## src/rtl/dmem_arb_pkg.sv

```systemverilog
// Shared types and constants for the Data_Mem arbiter.
package dmem_arb_pkg;

    typedef enum logic [1:0] {
        ST_IDLE    = 2'd0,
        ST_ACC_CPU = 2'd1,
        ST_ACC_DBG = 2'd2
    } arb_state_t;

    localparam logic RW_READ  = 1'b0;
    localparam logic RW_WRITE = 1'b1;

    localparam int unsigned DEF_AW = 64;
    localparam int unsigned DEF_DW = 64;

endpackage

```

## src/rtl/dmem_arb_fair_cnt.sv

```systemverilog
// Saturating debug-starvation counter; o_starved flags that the debug
// requester has waited MAX_WAIT arbitration edges without a grant.
module dmem_arb_fair_cnt #(
    parameter int unsigned MAX_WAIT = 4
) (
    input  logic clk,
    input  logic rst,
    input  logic i_inc,
    input  logic i_clr,
    output logic o_starved
);

    localparam int unsigned CW = $clog2(MAX_WAIT + 1);
    localparam logic [CW-1:0] MAX_C = CW'(MAX_WAIT);

    logic [CW-1:0] r_cnt;

    // Count waiting edges, hold at MAX_WAIT, clear on grant or request drop.
    always_ff @(posedge clk) begin
        if (!rst) begin
            r_cnt <= '0;
        end else if (i_clr) begin
            r_cnt <= '0;
        end else if (i_inc && (r_cnt != MAX_C)) begin
            r_cnt <= r_cnt + CW'(1);
        end
    end

    assign o_starved = (r_cnt == MAX_C);

endmodule

```

## src/rtl/dmem_arbiter.sv

```systemverilog
// Two-requester arbiter in front of Data_Mem (CPU path and debug/loader).
// CPU has priority until halt; afterwards only the debug port is served.
// Optional build macro: DMEM_ARB_FAIR_EN enables the debug starvation
// override (debug wins after MAX_WAIT lost arbitrations).
module dmem_arbiter
    import dmem_arb_pkg::*;
#(
    parameter int unsigned AW       = DEF_AW,
    parameter int unsigned DW       = DEF_DW,
    parameter int unsigned MAX_WAIT = 4
) (
    input  logic          clk,
    input  logic          rst,
    input  logic          halt,
    input  logic          cpu_req,
    input  logic          cpu_rw,
    input  logic [AW-1:0] cpu_addr,
    input  logic [DW-1:0] cpu_wdata,
    output logic          cpu_gnt,
    output logic          cpu_rvalid,
    output logic [DW-1:0] cpu_rdata,
    input  logic          dbg_req,
    input  logic          dbg_rw,
    input  logic [AW-1:0] dbg_addr,
    input  logic [DW-1:0] dbg_wdata,
    output logic          dbg_gnt,
    output logic          dbg_rvalid,
    output logic [DW-1:0] dbg_rdata,
    output logic          mem_rw,
    output logic [AW-1:0] mem_addr,
    output logic [DW-1:0] mem_wdata,
    input  logic [DW-1:0] mem_rdata
);

    arb_state_t r_state;
    arb_state_t w_next;
    logic       r_halted;
    logic       w_cpu_elig;
    logic       w_dbg_elig;
    logic       w_fair_win;

    // A requester is never re-granted on the edge that ends its own access.
    assign w_cpu_elig = cpu_req && !r_halted && (r_state != ST_ACC_CPU);
    assign w_dbg_elig = dbg_req && (r_state != ST_ACC_DBG);

`ifdef DMEM_ARB_FAIR_EN
    logic w_starved;

    dmem_arb_fair_cnt #(
        .MAX_WAIT (MAX_WAIT)
    ) u_fair_cnt (
        .clk       (clk),
        .rst       (rst),
        .i_inc     (dbg_req && (w_next != ST_ACC_DBG)),
        .i_clr     (!dbg_req || (w_next == ST_ACC_DBG)),
        .o_starved (w_starved)
    );

    assign w_fair_win = w_starved && w_dbg_elig;
`else
    // Strict CPU priority; MAX_WAIT has no effect in this build.
    assign w_fair_win = 1'b0 && (MAX_WAIT != 0);
`endif

    // Arbitration: starvation override, then CPU, then debug.
    always_comb begin
        w_next = ST_IDLE;
        if (w_fair_win) begin
            w_next = ST_ACC_DBG;
        end else if (w_cpu_elig) begin
            w_next = ST_ACC_CPU;
        end else if (w_dbg_elig) begin
            w_next = ST_ACC_DBG;
        end
    end

    // FSM with registered grant, memory command and read-return outputs.
    always_ff @(posedge clk) begin
        if (!rst) begin
            r_state    <= ST_IDLE;
            r_halted   <= 1'b0;
            cpu_gnt    <= 1'b0;
            dbg_gnt    <= 1'b0;
            cpu_rvalid <= 1'b0;
            dbg_rvalid <= 1'b0;
            cpu_rdata  <= '0;
            dbg_rdata  <= '0;
            mem_rw     <= RW_READ;
            mem_addr   <= '0;
            mem_wdata  <= '0;
        end else begin
            if (halt) begin
                r_halted <= 1'b1;
            end

            // Close out the access of the cycle that is ending.
            cpu_rvalid <= (r_state == ST_ACC_CPU) && (mem_rw == RW_READ);
            dbg_rvalid <= (r_state == ST_ACC_DBG) && (mem_rw == RW_READ);
            if ((r_state == ST_ACC_CPU) && (mem_rw == RW_READ)) begin
                cpu_rdata <= mem_rdata;
            end
            if ((r_state == ST_ACC_DBG) && (mem_rw == RW_READ)) begin
                dbg_rdata <= mem_rdata;
            end

            // Launch the next access with the winner's registered command.
            r_state <= w_next;
            cpu_gnt <= (w_next == ST_ACC_CPU);
            dbg_gnt <= (w_next == ST_ACC_DBG);
            case (w_next)
                ST_ACC_CPU: begin
                    mem_rw    <= (cpu_rw == RW_WRITE);
                    mem_addr  <= cpu_addr;
                    mem_wdata <= cpu_wdata;
                end
                ST_ACC_DBG: begin
                    mem_rw    <= (dbg_rw == RW_WRITE);
                    mem_addr  <= dbg_addr;
                    mem_wdata <= dbg_wdata;
                end
                default: begin
                    mem_rw    <= RW_READ;
                    mem_addr  <= '0;
                    mem_wdata <= '0;
                end
            endcase
        end
    end

endmodule

```

## config.mk

```make
export PLATFORM = ihp-sg13g2
export DESIGN_NAME = dmem_arbiter
export DESIGN_NICKNAME = d
export VERILOG_FILES = /design/src/rtl/dmem_arb_pkg.sv /design/src/rtl/dmem_arb_fair_cnt.sv /design/src/rtl/dmem_arbiter.sv
export SDC_FILE = /design/constraint.sdc
export NUM_CORES = 1
export LEC_CHECK = 0
export BUFFER_PORTS_ARGS = -buffer_cell sg13g2_buf_2
export CAP_MARGIN = 20
export CORE_UTILIZATION = 35
export DETAILED_ROUTE_END_ITERATION = 10
export PLACE_DENSITY = 0.63
export SYNTH_ARGS = -nofsm -noshare
export SYNTH_HDL_FRONTEND = slang
export SYNTH_HIERARCHICAL = 1
export SYNTH_SLANG_ARGS = --single-unit
export TNS_END_PERCENT = 30
```

## constraint.sdc

```tcl
create_clock -name clk -period 3.3 [get_ports clk]
set_clock_uncertainty 0.2 [all_clocks]
set_input_delay 0.495 -clock clk [delete_from_list [all_inputs] [get_ports clk]]
set_output_delay 0.495 -clock clk [all_outputs]
set_load 0.1 [all_outputs]
```

==> impl_metrics.json <==
{
  "status": "complete, no violations",
  "antenna_found_initial": 0,
  "dr.pass1.iters": 4,
  "taps": 0,
  "syn_to_final_growth_pct": 39.7,
  "powerDensity_nw_per_um2": 288,
  "cts-buffers-inserted": 42,
  "p_leak_nw": 2090,
  "finalMaxSlewViolations": 0,
  "num_rows": 65,
  "max_freq_ghz": 0.535,
  "synth_seq_cells": 262,
  "endpoint_kind": "flip-flop",
  "cts_tree": "done",
  "worst_slew_pin_slew_ns": 0.441,
  "hpwl_um": 51100,
  "synth_area_um2": 21400,
  "drt-total-wl_um": 60700,
  "startpoint_type": "input port",
  "drv_fanout": 0,
  "grt_usage_pct": 9.71,
  "hold_viol": 0,
  "worstSkewPairLatency_ns": 0.30,
  "die_h_um": 282,
  "postCtsSetupBuffers": 0,
  "drive_above_1_share_pct": 33.2,
  "diodes": 0,
  "grt_max_degree": 9,
  "yosysUniqueCellTypes": 22,
  "wl_per_cell_um": 31.2,
  "grt_pass1_vias": 10700,
  "maxCapViolCount": 0,
  "root_buffer": "buf_8",
  "setup-tns-final_ns": 0,
  "max_slew_margin_pct": 82.4,
  "io-pin-count": 588,
  "die_x_um": 282,
  "peakVddDrop_uv": 6570,
  "utilization_pct": 49.4,
  "grt_setup_unrepaired": "no",
  "drt_iter0_markers": 554,
  "ctsHoldBuffers": 0,
  "port_buffers": 587,
  "hp-class": "reg -> reg",
  "vias": 10000,
  "fin_area_um2": 29900,
  "via_per_inst": 5.14,
  "drc_errors": 0,
  "syn_avg_cell_area_um2": 21.2,
  "finalSetupViolations": 0,
  "yosysSeqAreaShare_pct": 59.9,
  "arrival_ns": 1.84,
  "core_um2": 60600,
  "start_util_pct": 35.4,
  "period_share_pct": 56.6,
  "whs_ns": 0.138,
  "clk_path_buf_depth": 3,
  "postCtsResizedCells": 0,
  "placed_area_um2": 27900,
  "synth_warnings": 3,
  "netlist_instances": 1012,
  "cts.sinks": 262,
  "clk_pin_slew_worst_paths_ns": 0.03,
  "nets": 2267,
  "critPathRequiredTime_ns": 3.27,
  "worstSetupPathType": "in -> reg",
  "period_needed_ns": 1.87,
  "cp_max_fo": 8,
  "h-tree-depth": 3,
  "die-area_um2": 79800,
  "grt_first_pass_wirelength_um": 86500,
  "antenna_left": 0,
  "power_mw": 8.63,
  "gr-total-overflow": 0,
  "routabilityCongestion": 0.621
}
## Yosys cell counts, drive strengths merged
master	count	share of area, %
o21ai	3	0.13
a21oi	130	5.5
nand2b	2	0.11
and2	132	5.6
nor2b	2	0.10
and3	1	0.059
dfrbpq	262	60
buf	89	7.7
inv	1	0.025
or2	1	0.042
mux2	128	11
tiehi	1	0.034
nand2	129	4.4
nor2	2	0.10
nand3	129	5.5
## power by group
group,switching (mW),internal (mW)
combinational,0.826,0.338
sequential,0.0390,4.49
clock,0.976,1.95
total,1.84,6.78
## per-stage QoR
step,setup slack [ns],cells
after floorplan,1.79,1273
after global placement,1.13,1896
after detailed placement,1.09,1896
after CTS,1.38,1946
after global routing,1.27,1946
final,1.43,1946
## path summary, 6_finish.rpt
check | start | endpoint | slack, ns | cells past startpoint
setup / recovery | cpu_req | mem_addr[6] | 1.43 | 8
hold / removal | r_halted | r_halted | 0.14 | 2
setup reg to reg | dbg_gnt | cpu_rdata[28] | 1.47 | 7
hold reg to reg | r_halted | r_halted | 0.14 | 2
## state kept, by name, indices dropped and copies added, names as in the netlist
| name | count |
|---|---|
| mem_addr | 64 |
| dbg_gnt | 1 |
| mem_rw | 1 |
| r_state | 1 |
| r_halted | 1 |
| mem_wdata | 64 |
| dbg_rdata | 64 |
| cpu_rvalid | 1 |
| dbg_rvalid | 1 |
| cpu_rdata | 64 |
## per-layer routing
| metal | vias up | routed length (µm) | track usage, % |
|---|---|---|---|
| Metal5 | - | 0 | 0 |
| Metal4 | 0 | 1420 | 0.259 |
| Metal2 | 4581 | 31900 | 23.6 |
| Metal1 | 5230 | - | - |
| Metal3 | 191 | 27300 | 15.7 |
## logic make-up after synthesis
family | count (synthesis) | synth area share [%]
AND/OR/NAND/NOR | 398 | 15.8
flip-flops | 262 | 59.9
AO/OA/AOI/OAI | 133 | 5.63
multiplexers | 128 | 10.9
buffers and inverters | 90 | 7.73
other | 1 | 0.0339
## area by class of cell
| type | instances | area, µm² |
|---|---|---|
| tie cells | 262 | 1900 |
| flip-flops and latches | 262 | 12800 |
| fillers | 3564 | 30700 |
| clock inverters | 1 | 7.26 |
| repair buffers | 712 | 6230 |
| multi-input cells | 659 | 6930 |
| inverters | 1 | 5.44 |
| clock buffers | 49 | 2030 |
## critical path, cell delays in order
cell	delay, ns
buf_2	0.06
nor2b_2	0.09
o21ai_1	0.36
buf_1	0.25
buf_1	0.20
buf_1	0.19
nand3_1	0.11
a21oi_1	0.08
## cells in the final DEF (no fill, tap or decap), drive strengths merged
| cell | instances |
|---|---|
| buf | 761 |
| dfrbpq | 262 |
| tiehi | 262 |
| and2 | 132 |
| a21oi | 130 |
| nand3 | 129 |
| nand2 | 129 |
| mux2 | 128 |
| o21ai | 3 |
| nor2 | 2 |
| nand2b | 2 |
| nor2b | 2 |
| inv | 2 |
| or2 | 1 |
| and3 | 1 |
No activity file was read; power rests on OpenSTA's default activity.
